File: src/rtl/matmul_seq_ctrl.sv
// matmul_seq_ctrl: sequencer for the MAX_DIM x MAX_DIM systolic PE array.
// It latches the N/K/M dimensions on start and issues a one-cycle accumulator
// clear. It then drives the skewed per-row A and per-column B injection
// schedule. After the drain wait it pulses done_o.
//
// Optional feature macro: MATMUL_SEQ_CTRL_ERR_EN
//   defined   : illegal dims (0 or > MAX_DIM) reject the start and pulse err_o
//   undefined : err_o tied 0, dims clamped to 1..MAX_DIM when latched
//
// state | meaning
// ------+---------------------------------------------------------------
// IDLE  | waiting for start_i; dims latched on the accepting cycle
// CLEAR | one cycle, pe_clear_o=1
// FEED  | feed step t = 0..T-1 (T = N+K+M-2), skewed A/B injection
// DRAIN | DRAIN_LAT cycles for the last partial sums to settle
// DONE  | one cycle, done_o=1; results may be captured
module matmul_seq_ctrl #(
  parameter int DATA_WIDTH = 32,
  parameter int BUS_WIDTH  = 64,
  parameter int MAX_DIM    = BUS_WIDTH / DATA_WIDTH,
  parameter int DRAIN_LAT  = 1,
  localparam int DIM_W = $clog2(MAX_DIM) + 1,
  localparam int IDX_W = (MAX_DIM > 1) ? $clog2(MAX_DIM) : 1,
  localparam int CNT_W = $clog2(3 * MAX_DIM + DRAIN_LAT + 1)
) (
  input  logic                     clk_i,
  input  logic                     rst_i,
  input  logic                     start_i,
  input  logic [DIM_W-1:0]         N_i,
  input  logic [DIM_W-1:0]         K_i,
  input  logic [DIM_W-1:0]         M_i,
  output logic                     busy_o,
  output logic                     pe_clear_o,
  output logic [MAX_DIM-1:0]       a_valid_o,
  output logic [MAX_DIM*IDX_W-1:0] a_k_o,
  output logic [MAX_DIM-1:0]       b_valid_o,
  output logic [MAX_DIM*IDX_W-1:0] b_k_o,
  output logic                     done_o,
  output logic                     err_o
);

  typedef enum logic [2:0] {
    IDLE  = 3'd0,
    CLEAR = 3'd1,
    FEED  = 3'd2,
    DRAIN = 3'd3,
    DONE  = 3'd4
  } state_t;

  state_t            state;
  logic [DIM_W-1:0]  n_q;
  logic [DIM_W-1:0]  k_q;
  logic [DIM_W-1:0]  m_q;
  logic [CNT_W-1:0]  t_q;
  logic [CNT_W-1:0]  t_last_q;
  logic [CNT_W-1:0]  drain_q;

  // Lane i (row or column) is active at step t when it exists and the
  // skewed window [i, i+K) covers t.
  function automatic logic lane_on(input logic [CNT_W-1:0] t, input int i,
                                   input logic [DIM_W-1:0] lim,
                                   input logic [DIM_W-1:0] kd);
    return (i < int'(lim)) && (int'(t) >= i) && ((int'(t) - i) < int'(kd));
  endfunction

  function automatic logic [MAX_DIM-1:0] valid_vec(input logic [CNT_W-1:0] t,
                                                   input logic [DIM_W-1:0] lim,
                                                   input logic [DIM_W-1:0] kd);
    logic [MAX_DIM-1:0] v;
    v = '0;
    for (int i = 0; i < MAX_DIM; i++) v[i] = lane_on(t, i, lim, kd);
    return v;
  endfunction

  // k index is t-i on an active lane and 0 otherwise, so idle lanes stay quiet.
  function automatic logic [MAX_DIM*IDX_W-1:0] kidx_vec(input logic [CNT_W-1:0] t,
                                                        input logic [DIM_W-1:0] lim,
                                                        input logic [DIM_W-1:0] kd);
    logic [MAX_DIM*IDX_W-1:0] v;
    v = '0;
    for (int i = 0; i < MAX_DIM; i++) begin
      if (lane_on(t, i, lim, kd)) v[i*IDX_W +: IDX_W] = IDX_W'(int'(t) - i);
    end
    return v;
  endfunction

  // Index of the final feed step, T-1 = N+K+M-3.
  function automatic logic [CNT_W-1:0] last_step(input logic [DIM_W-1:0] n,
                                                 input logic [DIM_W-1:0] k,
                                                 input logic [DIM_W-1:0] m);
    return CNT_W'(n) + CNT_W'(k) + CNT_W'(m) - CNT_W'(3);
  endfunction

`ifdef MATMUL_SEQ_CTRL_ERR_EN
  function automatic logic dim_ok(input logic [DIM_W-1:0] d);
    return (d != '0) && (int'(d) <= MAX_DIM);
  endfunction
`else
  function automatic logic [DIM_W-1:0] clamp_dim(input logic [DIM_W-1:0] d);
    if (d == '0) return DIM_W'(1);
    if (int'(d) > MAX_DIM) return DIM_W'(MAX_DIM);
    return d;
  endfunction

  assign err_o = 1'b0;
`endif

  // Sequencer FSM; all outputs are registered and decoded from next-step values
  // so they line up with the registered feed counter.
  always_ff @(posedge clk_i) begin
    if (rst_i) begin
      state      <= IDLE;
      n_q        <= '0;
      k_q        <= '0;
      m_q        <= '0;
      t_q        <= '0;
      t_last_q   <= '0;
      drain_q    <= '0;
      busy_o     <= 1'b0;
      pe_clear_o <= 1'b0;
      a_valid_o  <= '0;
      a_k_o      <= '0;
      b_valid_o  <= '0;
      b_k_o      <= '0;
      done_o     <= 1'b0;
`ifdef MATMUL_SEQ_CTRL_ERR_EN
      err_o      <= 1'b0;
`endif
    end else begin
      pe_clear_o <= 1'b0;
      done_o     <= 1'b0;
`ifdef MATMUL_SEQ_CTRL_ERR_EN
      err_o      <= 1'b0;
`endif
      case (state)
        IDLE: begin
          if (start_i) begin
`ifdef MATMUL_SEQ_CTRL_ERR_EN
            if (dim_ok(N_i) && dim_ok(K_i) && dim_ok(M_i)) begin
              n_q        <= N_i;
              k_q        <= K_i;
              m_q        <= M_i;
              t_last_q   <= last_step(N_i, K_i, M_i);
              state      <= CLEAR;
              busy_o     <= 1'b1;
              pe_clear_o <= 1'b1;
            end else begin
              err_o <= 1'b1;
            end
`else
            n_q        <= clamp_dim(N_i);
            k_q        <= clamp_dim(K_i);
            m_q        <= clamp_dim(M_i);
            t_last_q   <= last_step(clamp_dim(N_i), clamp_dim(K_i), clamp_dim(M_i));
            state      <= CLEAR;
            busy_o     <= 1'b1;
            pe_clear_o <= 1'b1;
`endif
          end
        end

        CLEAR: begin
          state     <= FEED;
          t_q       <= '0;
          a_valid_o <= valid_vec('0, n_q, k_q);
          a_k_o     <= kidx_vec('0, n_q, k_q);
          b_valid_o <= valid_vec('0, m_q, k_q);
          b_k_o     <= kidx_vec('0, m_q, k_q);
        end

        FEED: begin
          if (t_q == t_last_q) begin
            a_valid_o <= '0;
            a_k_o     <= '0;
            b_valid_o <= '0;
            b_k_o     <= '0;
            drain_q   <= CNT_W'(DRAIN_LAT - 1);
            if (DRAIN_LAT == 0) begin
              state  <= DONE;
              done_o <= 1'b1;
            end else begin
              state <= DRAIN;
            end
          end else begin
            t_q       <= t_q + CNT_W'(1);
            a_valid_o <= valid_vec(t_q + CNT_W'(1), n_q, k_q);
            a_k_o     <= kidx_vec(t_q + CNT_W'(1), n_q, k_q);
            b_valid_o <= valid_vec(t_q + CNT_W'(1), m_q, k_q);
            b_k_o     <= kidx_vec(t_q + CNT_W'(1), m_q, k_q);
          end
        end

        DRAIN: begin
          if (drain_q == '0) begin
            state  <= DONE;
            done_o <= 1'b1;
          end else begin
            drain_q <= drain_q - CNT_W'(1);
          end
        end

        DONE: begin
          state  <= IDLE;
          busy_o <= 1'b0;
        end

        default: begin
          state  <= IDLE;
          busy_o <= 1'b0;
        end
      endcase
    end
  end

endmodule

File: config.mk
export PLATFORM = ihp-sg13g2
export DESIGN_NAME = matmul_seq_ctrl
export DESIGN_NICKNAME = d
export VERILOG_FILES = /design/src/rtl/matmul_seq_ctrl.sv
export SDC_FILE = /design/constraint.sdc
export NUM_CORES = 1
export LEC_CHECK = 0
export BUFFER_PORTS_ARGS = -buffer_cell sg13g2_buf_2
export CAP_MARGIN = 20
export CELL_PAD_IN_SITES_DETAIL_PLACEMENT = 1
export CELL_PAD_IN_SITES_GLOBAL_PLACEMENT = 1
export CORE_AREA = 35 35 114 117
export CTS_CLUSTER_SIZE = 5
export DETAILED_ROUTE_END_ITERATION = 7
export DIE_AREA = 0 0 149 152
export PLACE_DENSITY = 0.82
export SYNTH_ARGS = -nofsm -noshare
export SYNTH_HDL_FRONTEND = slang
export SYNTH_SLANG_ARGS = --single-unit
File: constraint.sdc
create_clock -name clk_i -period 2.1 [get_ports clk_i]
set_input_delay 0.21 -clock clk_i [delete_from_list [all_inputs] [get_ports clk_i]]
set_output_delay 0.21 -clock clk_i [all_outputs]
set_load 0.05 [all_outputs]
# --- Yosys cells after proc, flatten, opt, wreduce, memory -nomap -nowiden ---
# Index checks and enable logic that the tools add are counted.
totals:
  reg_bits: 29
  word_cells: 139
  latch_bits: 0
  out_inout_bits: 12
  memories: 0
  mem_bits_rw: 0
  mem_bits_ro: 0
  in_bits: 9
classes:
  mux: 73
  n_bitwise: 3
  magnitude_cmp: 11
  shift: 0
  div_mod_pow: 0
  n_addsub: 6
  n_eq_ne: 9
  reduce_logical: 23
  multipliers: 0
ops:
  columns: ["op", "n"]
  rows:
  - ["$mux 2", 25]
  - ["$mux 1", 34]
  - ["$lt 32x3->1", 1]
  - ["$mux 3", 6]
  - ["$pmux 2 s2", 4]
  - ["$pmux 3 s2", 2]
  - ["$pmux 3 s4", 1]
  - ["$lt 1x2->1 const A", 5]
  - ["$ne 2x2->1 const B", 5]
  - ["$logic_and 1x1->1", 8]
  - ["$eq 3x2->1 const B", 2]
  - ["$gt 2x2->1 const B", 3]
  - ["$logic_not 2->1", 3]
  - ["$logic_not 3->1", 2]
  - ["$reduce_and 2->1", 3]
  - ["$reduce_and 3->1", 2]
  - ["$reduce_bool 2->1", 2]
  - ["$reduce_or 2->1", 2]
  - ["$sub 3x1->4 const B", 1]
  - ["$add 2x2->3", 1]
  - ["$add 3x1->3 const B", 1]
  - ["$add 3x2->3", 1]
  - ["$eq 3x1->1 const B", 1]
  - ["$eq 3x3->1", 1]
  - ["7 further kinds", 9]

# --- Depth between registers and ports, before layout ---
# Gate-level depths: netlist of run 1.
logic_depth:
  word_depth: 17
  ltp_mapped: 8
  depth_no_buf: 5

# --- Least setup slack after synthesis of run 1 ---
# Ideal clock, no wire load.
synth_path:
  path_kind: "register to register"
  startpoint: "reg t_q[0]"
  endpoint: "reg drain_q[1]"
  path_stages_with_launch: 7
  synth_period_minus_slack_ns: 0.886
  setup_ns: 0.127
  t_required_ns: 1.973
  arrival_time_ns: 0.759
  path_buffers: 1
  slack_ns: 1.214
  cell_sequence: "dfrbpq_1 > buf_8 > xor2_1 > nor3_2 > a21oi_2 > o21ai_1 > a21oi_1"
synth_between:
  elab_chain_cells: 3
synth_lines:
  columns: ["element", "line", "rtl"]
  rows:
  - ["start, declared", "54", "logic [CNT_W-1:0] t_q;"]
  - ["start signal, assigned", "185", "t_q <= t_q + CNT_W'(1);"]
  - ["$eq 3x3->1", "172", "if (t_q == t_last_q) begin"]
  - ["$ne 2x2->1 (no line)", null, null]
  - ["$reduce_and 3->1 (no line)", null, null]
  - ["end signal, assigned", "177", "drain_q <= CNT_W'(DRAIN_LAT - 1);"]
  - ["end signal, assigned", "198", "drain_q <= drain_q - CNT_W'(1);"]
  - ["end, declared", "56", "logic [CNT_W-1:0] drain_q;"]
# Every way passes these cells.
# A chain may end at the register's enable or synchronous reset.

# --- Final worst setup path of run 1 ---
layout_path:
  startpoint: "reg t_q[1]"
  endpoint: "reg drain_q[1]"
# Same word-level chain as after synthesis.

==> qor.yml, run 1 <==
status:
  outcome: "finished, final reports clean"
synth:
  synthTopCellsByArea: "dfrbpq_1, o21ai_1, a21oi_1"
  synth_flop_cell: "dfrbpq_1"
  synth-warning-count: 1
  synth_area_sq_um: 2690
  yosysMostFrequentCell: "dfrbpq_1"
  netlist.area_leader.share_pct: 51.0
  yosys.area.top_type: "dfrbpq_1"
  synth_cells: 167
  ys_ff_latch: 28
  avgSynthCellArea_sq_um: 16.1
  yosysUniqueCellTypes: 30
  ys_seq_area_share_pct: 51.0
  synthTopCellsByCount: "dfrbpq_1, nor2_1, o21ai_1"
global_routing:
  overflow: 0
  grt_use_total_pct: 2.89
  grt_pass1_wl_mm: 7.55
  antenna_found_initial: 0
  grt_max_degree: 9
  grt_pass1_vias: 1209
power_and_ir_drop:
  p_per_area_nw_per_um2: 357
  leakagePower_nw: 169
  peakVddDrop_uv: 2430
  power_mw: 1.09
finish:
  diodes: 0
  area_delta_synth_final_pct: 13.2
  layout-drive-gt1-share_pct: 11.7
  multi_input_area_sq_um: 1150
  n_fill_cell: 432
  fin_nets: 225
  seq_area_sq_um: 1370
drt:
  metal2_length_mm: 2.57
  route.metal3.wl_mm: 2.15
  wl_per_cell_um: 22.6
  vias: 1170
  wirelength_mm: 4.83
  wl_metal4_um: 106
  ant_nets: 0
  drc_errors: 0
  dr.pass1.iters: 4
  drt_iter0_markers: 36
  viasPerCell: 5.47
floorplan:
  pin_count: 21
  taps: 0
  initial_utilization_pct: 45.2
  die-area_sq_um: 22600
  die-width_um: 149
  die_height_um: 152
  fp-row-count: 20
  fp.coreArea_sq_um: 5950
critical_path:
  cp-start-kind: "flip-flop"
  critPathRequiredTime_ps: 2180
  criticalPathCategory: "reg2reg"
  critPathLaunch: "t_q[1]$_SDFFE_PP0P_"
  critPathMaxStageDelay_ps: 250
  path_cells: "buf_1 > xor2_1 > nor3_2 > a21oi_2 > o21ai_1 > a21oi_1"
  r2r-start: "t_q[1]$_SDFFE_PP0P_"
  cp-end-kind: "flip-flop"
  crit_slowest_cell: "dfrbpq_1"
  cp_data_arrival_time_ps: 1300
  critPathMaxFanout: 6
timing:
  drv_slew: 0
  hold-worst-slack_ps: 180
  rsz0062_at_grt: "no"
  maxSlewHeadroom_pct: 90.0
  finalSetupTns_ps: 0
  skew_ps: 3.12
  fmax_ghz: 0.818
  finalSetupViolations: 0
  drv_fanout: 0
  finalCritPeriodShare_pct: 58.2
  hold_viol_final: 0
  tightest_slew_ps: 251
  period_minus_slack_ps: 1220
clock_network:
  htreeDepth: 2
  clockRootBuffer: "buf_4"
  clk_latency_ps: 200
  numCtsBuffers: 5
  cts_tree: "done"
  postCtsSetupRepairBufs: 0
  ctsResizeCount: 0
  cts_buffer_depth: 2
  clk_pin_slew_ps: 50
  cts_hold_buffers: 0
  cts_num_sinks: 28
worst_hold_path:
  hp-class: "in2reg"
  min_from: "rst_i"
placed_design:
  gp_congestion: 0.486
  dpl.hpwl_mm: 4.00
  portBuffers: 16
run:
  maxCapViolations: 0
## cell type report
cell class	count	area share [%]
Clock buffer	5	2.39
Inverter	5	0.894
Multi-Input combinational cell	122	37.8
Sequential cell	28	45.1
Tie cell	29	6.92
Timing Repair Buffer	25	6.92
## power breakdown
part           internal [mW]  switching, mW
registers              0.749         0.0124
clock network         0.0881          0.105
logic                 0.0498         0.0815
total                  0.887          0.199
## worst paths after layout
path,endpoint,slack [ps],cells after the start
setup / recovery,drain_q[1]$_SDFFE_PP0P_,880,6
hold / removal,t_last_q[0]$_SDFFE_PP0P_,180,2
setup reg to reg,drain_q[1]$_SDFFE_PP0P_,880,6
hold reg to reg,b_valid_o[0]$_SDFFE_PP0P_,290,2
## routing by layer
metal	track usage (%)	up-vias	part of all wire (%)
Metal1	-	651	-
Metal2	6.92	499	53
Metal3	4.83	20	45
Metal4	0	0	2.2
Metal5	0	-	0
## placed cells by master, fill, tap and decap left out, types with 3 or more instances in the layout
master,netlist,final
a22oi_1,3,3
nor3_1,4,4
inv_1,5,5
mux2_1,3,3
nor2b_1,4,4
tiehi,1,28
buf_4,5,5
o21ai_1,17,17
buf_1,4,9
nand2b_1,8,8
nand2_1,15,15
xor2_1,3,3
buf_2,0,16
dfrbpq_1,28,28
nor4_1,3,3
and2_1,8,8
nand3_1,4,4
nor2_1,20,20
a21oi_1,16,16
## stage by stage
stage	setup slack, ps	cells	instance area [sq um]	utilization, %
final	877	214	3040	51.1
after global routing	756	214	3040	51.1
after CTS	864	214	3040	51.1
after detailed placement	880	209	2970	49.9
after global placement	937	209	2970	49.9
after floorplan	1210	194	2880	-
## registers in the layout, indices dropped and copies added, names as in the netlist
name and count:
a_valid_o 2, done_o 1, t_last_q 2, m_q 2
n_q 2, state 3, b_valid_o 2, b_k_o 2
drain_q 3, a_k_o 2, k_q 2, t_q 3
pe_clear_o 1, busy_o 1
## critical path: cells and delay by family (launching register included)
kind                      cells  cell delay [ps]
AOI/OAI and AO/OA             3              340
and+or+nand+nor               1              220
xor gates and xnor gates      1              130
DFF                           1              250
buffers and inverters         1              170
## cells by family (layout without fill, tap and decap cells)
family          after synthesis  in the layout  share of synthesized area (%)
simple gates                 75             75                           24.2
compound gates               39             39                           13.9
flops                        28             28                           51.0
buf+inv                      15             35                           5.67
xor+xnor                      5              5                           2.70
mux                           3              3                           2.02
other cells                   2             29                          0.540
Power figures use the tool's default switching activity.
==> run 2, diff against run 1 <==
--- a/config.mk
+++ b/config.mk
@@ -9,11 +9,11 @@
 export CAP_MARGIN = 20
 export CELL_PAD_IN_SITES_DETAIL_PLACEMENT = 1
 export CELL_PAD_IN_SITES_GLOBAL_PLACEMENT = 1
-export CORE_AREA = 35 35 114 117
+export CORE_AREA = 35 35 117 120
 export CTS_CLUSTER_SIZE = 5
 export DETAILED_ROUTE_END_ITERATION = 7
-export DIE_AREA = 0 0 149 152
-export PLACE_DENSITY = 0.82
+export DIE_AREA = 0 0 152 155
+export PLACE_DENSITY = 0.8
 export SYNTH_ARGS = -nofsm -noshare
 export SYNTH_HDL_FRONTEND = slang
 export SYNTH_SLANG_ARGS = --single-unit
==> constraint.sdc (replaced) <==
create_clock -name clk_i -period 1 [get_ports clk_i]
set_input_delay 0.1 -clock clk_i [delete_from_list [all_inputs] [get_ports clk_i]]
set_output_delay 0.1 -clock clk_i [all_outputs]
set_load 0.05 [all_outputs]
==> run 2 against run 1 <==
The run now ends with setup timing unresolved. Via count grew 9.6%. Routed wire length grew 11%. First-iteration DRC count shrank 2.8%. Maximum frequency grew 22%. Flip-flop and latch count is the same.
==> qor.yml, run 2 (synthesized netlist as in run 1, its figures left out) <==
floorplan:
  fp-row-count: 21  # +5.0%
  taps: 0  # unchanged
  die-width_um: 152  # +2.0%
  die-area_sq_um: 23600  # +4.0%
  pin_count: 21  # unchanged
  die_height_um: 155  # +2.0%
  fp.coreArea_sq_um: 6480  # +8.8%
  initial_utilization_pct: 41.5  # -3.7 points
critical_path:
  cp-start-kind: "flip-flop"
  cp_data_arrival_time_ps: 1080  # -220 ps
  rr_endpoint: "t_last_q[0]$_SDFFE_PP0P_"
  critPathMaxStageDelay_ps: 230  # -20 ps
  critPathRequiredTime_ps: 1070  # -1110 ps
  r2r-start: "state[0]$_SDFFE_PP0P_"
  path_common_cell: "nor2_1"
  reg2regPathDepth: 7  # +1
  cp-end-kind: "flip-flop"
  r2r_setup_slack_ps: -2  # -880 ps
  crit_slowest_cell: "dfrbpq_1"
  path_cells: "nor2_1 > nand3b_1 > buf_4 > buf_1 > nor2_1 > a21oi_1 > nor2_1"
  criticalPathCategory: "reg2reg"
  critPathMaxFanout: 8  # +2
clock_network:
  cts_tree: "done"
  cts_num_sinks: 28  # unchanged
  numCtsBuffers: 5  # unchanged
  clk_pin_slew_ps: 50  # about the same
  clk_latency_ps: 200  # about the same
  htreeDepth: 2  # unchanged
  clockRootBuffer: "buf_4"
  cts_buffer_depth: 2  # unchanged
power_and_ir_drop:
  peakVddDrop_uv: 6090  # +150%
  p_per_area_nw_per_um2: 732  # +110%
  seqPwrFrac_pct: 68.2  # -1.9 points
  pwr-share-comb_pct: 14.0  # +1.9 points
  clkPwrFrac_pct: 17.8  # about the same
  leakagePower_nw: 193  # +14%
  sw_frac_of_total_pct: 19.3  # +1.0 points
  switchingPower_mw: 0.453  # +130%
  power_mw: 2.35  # +120%
  internal_power_mw: 1.89  # +110%
timing:
  skew_ps: 5.29  # +2.17 ps
  fin_ws_ps: -1.55  # -879 ps
  fmax_ghz: 0.998  # +22%
  drv_fanout: 0  # unchanged
  finalSetupTns_ps: -1.55  # -1.55 ps
  period_minus_slack_ps: 1000  # -221 ps
  tightest_slew_ps: 204  # -47.2 ps
  drv_slew: 0  # unchanged
  hold_viol_final: 0  # unchanged
  rsz0062_at_grt: "yes"
  finalSetupViolations: 1  # +1
  maxSlewHeadroom_pct: 91.9  # +1.9 points
  finalCritPeriodShare_pct: 100  # +42 points
placed_design:
  portBuffers: 16  # unchanged
  dpl.hpwl_mm: 4.21  # +5.2%
  place_area_sq_um: 3040  # +2.3%
  gp_congestion: 0.488  # +0.45%
  dp_cells: 217  # +3.8%
finish:
  layout-drive-gt1-share_pct: 18.3  # +6.7 points
  final_area_sq_um: 3210  # +5.4%
  diodes: 0  # unchanged
  n_fill_cell: 469  # +8.6%
  finish.utilization_pct: 49.5  # -1.6 points
  final_cell_mix: "tiehi, dfrbpq_1, buf_2"
  top_regs: "drain_q: 3 flops, state: 3 flops, t_q: 3 flops"
  layout.cells.non_filler: 229  # +7.0%
  area_delta_synth_final_pct: 19.3
  final_common_cell: "tiehi"
  fin_nets: 240  # +6.7%
global_routing:
  grt_pass1_wl_mm: 8.18  # +8.4%
  overflow: 0  # unchanged
  grt_pass1_vias: 1343  # +11%
  grt_max_degree: 9  # unchanged
  grt_use_total_pct: 3.01  # +0.12 points
  antenna_found_initial: 0  # unchanged
drt:
  dr.pass1.iters: 4  # unchanged
  wl_per_cell_um: 23.5  # +4.0%
  wirelength_mm: 5.38  # +11%
  drt_iter0_markers: 35  # -2.8%
  viasPerCell: 5.60  # +2.4%
  drc_errors: 0  # unchanged
  ant_nets: 0  # unchanged
  vias: 1282  # +9.6%
status:
  outcome: "finished, violations left"
  violations: "setup timing"
worst_hold_path:
  min_from: "rst_i"
  hold_end: "a_valid_o[1]$_SDFFE_PP0P_"
  hold_depth: 2  # unchanged
  hp-class: "in2reg"
run:
  maxCapViolations: 0  # unchanged
-- run 2: how the worst max path moves through the flow --
stage / startpoint / to / slack (ps) / depth (start not counted)
4_1_cts: t_q[0]$_SDFFE_PP0P_ / drain_q[1]$_SDFFE_PP0P_ / 4 / 5
6_report: state[0]$_SDFFE_PP0P_ / t_last_q[0]$_SDFFE_PP0P_ / -2 / 7
3_5_place_dp: t_q[0]$_SDFFE_PP0P_ / drain_q[1]$_SDFFE_PP0P_ / -5 / 5
2_1_floorplan: t_q[0]$_SDFFE_PP0P_ / drain_q[1]$_SDFFE_PP0P_ / 110 / 6
5_1_grt: t_q[0]$_SDFFE_PP0P_ / b_valid_o[1]$_SDFFE_PP0P_ / -70 / 6
3_3_place_gp: t_last_q[1]$_SDFFE_PP0P_ / drain_q[1]$_SDFFE_PP0P_ / 30 / 5
-- run 2: final cells by class --
class	instances	area [sq um]	area share [%]
Clock buffer	5	72.6	2.26
Inverter	5	27.2	0.848
Multi-Input combinational cell	122	1180	36.8
Sequential cell	28	1380	42.9
Tie cell	29	210	6.56
Timing Repair Buffer	40	339	10.6
-- run 2: power groups by stage --
| stage | registers, mW | clock network (mW) | logic, mW |
|---|---|---|---|
| 2_1_floorplan | 1.63 | 0 | 0.217 |
| 6_report | 1.60 | 0.418 | 0.329 |
| 4_1_cts | 1.60 | 0.436 | 0.303 |
| 3_5_place_dp | 1.62 | 0 | 0.293 |
| 5_1_grt | 1.60 | 0.473 | 0.359 |
| 3_3_place_gp | 1.62 | 0 | 0.282 |
-- run 2: timing repair --
| item | CTS | global route |
|---|---|---|
| resized for setup | 1 | 13 |
| hold buffers | 0 | 0 |
| setup endpoints to repair | 5 | 16 |
| setup buffers | 3 | 4 |
| pin swaps | 4 | 9 |
-- run 2: routing by layer --
metal	vias up	routed length [um]	track usage [%]
Metal5	-	0	0
Metal4	0	81	0
Metal3	14	2260	4.93
Metal2	590	3030	7.38
Metal1	678	-	-
-- run 2: worst max-delay path: cells and delay by family, from the launching register on --
kind,cells,cell delay (ps)
buf+inv,2,230
simple gates,4,380
flops,1,230
compound gates,1,40
-- run 2: metrics by stage --
stage	setup slack (ps)	hold slack (ps)
5_1_grt	-71.7	62.2
6_report	-1.55	64.0
2_1_floorplan	114	223
3_5_place_dp	-5.08	279
4_1_cts	4.48	64.0
3_3_place_gp	29.3	274
==> run 3, diff against run 2 <==
--- a/config.mk
+++ b/config.mk
@@ -13,7 +13,7 @@
 export CTS_CLUSTER_SIZE = 5
 export DETAILED_ROUTE_END_ITERATION = 7
 export DIE_AREA = 0 0 152 155
-export PLACE_DENSITY = 0.8
+export PLACE_DENSITY_LB_ADDON = 0.2
 export SYNTH_ARGS = -nofsm -noshare
 export SYNTH_HDL_FRONTEND = slang
 export SYNTH_SLANG_ARGS = --single-unit
==> run 3 against run 2 <==
The run now ends clean. Setup slack better by 5.0 ps. Routed wire length is 1.5% lower. Global-route usage barely moved. Design area up 0.79%. First-iteration DRC count rose by 37%. Clock power grew 1%. Sequential share of layout area is 0.34 points lower. Sequential power barely moved. Hold slack gained 5.1 ps. Non-clock buffer count rose by 1. Die area unchanged. Critical endpoint is now drain_q[1]$_SDFFE_PP0P_.
==> qor.yml, run 3 (synthesized netlist as in run 1, its figures left out) <==
timing:
  tightest_slew_ps: 224  # +20.2 ps
  period_minus_slack_ps: 997  # -4.99 ps
  finalSetupViolations: 0  # -1
  finalSetupTns_ps: 0  # +1.55 ps
  drv_slew: 0  # unchanged
  rsz0062_at_grt: "yes"
  finalCritPeriodShare_pct: 99.7  # -0.50 points
  hold_viol_final: 0  # unchanged
  skew_ps: 7.63  # +2.34 ps
  fmax_ghz: 1.00  # +0.50%
  drv_fanout: 0  # unchanged
  maxSlewHeadroom_pct: 91.1  # -0.81 points
finish:
  fin_nets: 241  # +0.42%
  top_regs: "drain_q: 3 flops, state: 3 flops, t_q: 3 flops"
  layout-drive-gt1-share_pct: 16.1  # -2.3 points
  diodes: 0  # unchanged
  final_cell_mix: "tiehi, dfrbpq_1, buf_1"
  final_common_cell: "tiehi"
  area_delta_synth_final_pct: 20.2
  layout.cells.non_filler: 230  # +0.44%
  final_area_sq_um: 3230  # +0.79%
floorplan:
  die-width_um: 152  # unchanged
  die-area_sq_um: 23600  # unchanged
  initial_utilization_pct: 41.5  # unchanged
  taps: 0  # unchanged
  fp-row-count: 21  # unchanged
  die_height_um: 155  # unchanged
  pin_count: 21  # unchanged
  fp.coreArea_sq_um: 6480  # unchanged
critical_path:
  cp_data_arrival_time_ps: 1080  # about the same
  critPathMaxFanout: 6  # -2
  cp-start-kind: "flip-flop"
  critPathRequiredTime_ps: 1080  # about the same
  criticalPathCategory: "reg2reg"
  cp-end-kind: "flip-flop"
placed_design:
  place_area_sq_um: 3040  # -0.12%
  portBuffers: 16  # unchanged
  gp_congestion: 0.488  # about the same
  dpl.hpwl_mm: 4.15  # -1.5%
  dp_cells: 217  # unchanged
drt:
  dr.pass1.iters: 4  # unchanged
  drt_iter0_markers: 48  # +37%
  vias: 1262  # -1.6%
  wirelength_mm: 5.30  # -1.5%
  wl_per_cell_um: 23.0  # -1.9%
  ant_nets: 0  # unchanged
  drc_errors: 0  # unchanged
  viasPerCell: 5.49  # -2.0%
clock_network:
  cts_tree: "done"
  cts_buffer_depth: 2  # unchanged
  numCtsBuffers: 5  # unchanged
  htreeDepth: 2  # unchanged
  cts_num_sinks: 28  # unchanged
  cts_hold_buffers: 0  # unchanged
  clockRootBuffer: "buf_4"
  clk_pin_slew_ps: 50  # about the same
  clk_latency_ps: 200  # about the same
global_routing:
  grt_pass1_vias: 1392  # +3.6%
  antenna_found_initial: 0  # unchanged
  grt_use_total_pct: 2.99  # -0.021 points
  grt_max_degree: 9  # unchanged
  overflow: 0  # unchanged
  grt_pass1_wl_mm: 8.18  # unchanged
power_and_ir_drop:
  leakagePower_nw: 189  # -2.1%
  peakVddDrop_uv: 4180  # -31%
  p_per_area_nw_per_um2: 731  # -0.19%
  power_mw: 2.36  # +0.60%
status:
  outcome: "finished, final reports clean"
run:
  maxCapViolations: 0  # unchanged
worst_hold_path:
  hp-class: "in2reg"
-- run 3: changes by cell type in the layout (fill, tap and decap cells not counted), sizes merged --
cell	delta
buf	+1
-- run 3: final timing paths --
path | startpoint | slack [ps] | endpoint | cells past startpoint
max reg2reg | t_q[0]$_SDFFE_PP0P_ | 3 | drain_q[1]$_SDFFE_PP0P_ | 5
min reg2reg | a_k_o[1]$_SDFFE_PP0P_ | 290 | a_k_o[1]$_SDFFE_PP0P_ | 2
max | t_q[0]$_SDFFE_PP0P_ | 3 | drain_q[1]$_SDFFE_PP0P_ | 5
min | rst_i | 70 | a_valid_o[1]$_SDFFE_PP0P_ | 2
-- run 3: critical path, cell delays in order (launching register included) --
cell,delay [ps]
dfrbpq_2,210
xor2_1,120
nor3_2,220
a21oi_2,130
o21ai_1,120
a21oi_1,80
-- run 3: power by group --
part / total (mW) / internal, mW / switching, mW
logic: 0.339 / 0.145 / 0.194
registers: 1.60 / 1.57 / 0.0248
clock network: 0.424 / 0.185 / 0.239
total: 2.36 / 1.90 / 0.457
-- run 3: layout make-up --
type                       instances  area (sq um)
fill                             483          3240
sequential                        28          1380
multi-input combinational        122          1170
timing repair buffer              41           379
tie                               29           210
clock buffer                       5          72.6
inverter                           5          27.2
-- run 3: per-layer routing --
metal   wire length (um)  share of wire [%]  vias to the layer above  GRT usage, %
Metal1                 -                  -                      683             -
Metal2              2980                 56                      563          7.24
Metal3              2240                 42                       16          4.96
Metal4                78                1.5                        0             0
Metal5                 0                  0                        -             0
-- run 3: per-stage QoR --
stage,setup WS [ps],hold slack (ps),util (%)
after floorplan,114,223,-
after global placement,39.5,273,46.9
after detailed placement,9.08,279,46.9
after CTS,1.08,71.3,48.2
after global routing,-48.4,75.4,49.9
final,3.44,69.1,49.9
-- run 3: timing repair --
item                       CTS  global route
setup endpoints to repair    2            19
setup buffers                2             6
hold endpoints to repair     0             0
pin swaps                    1             7
gates resized for setup      1            13
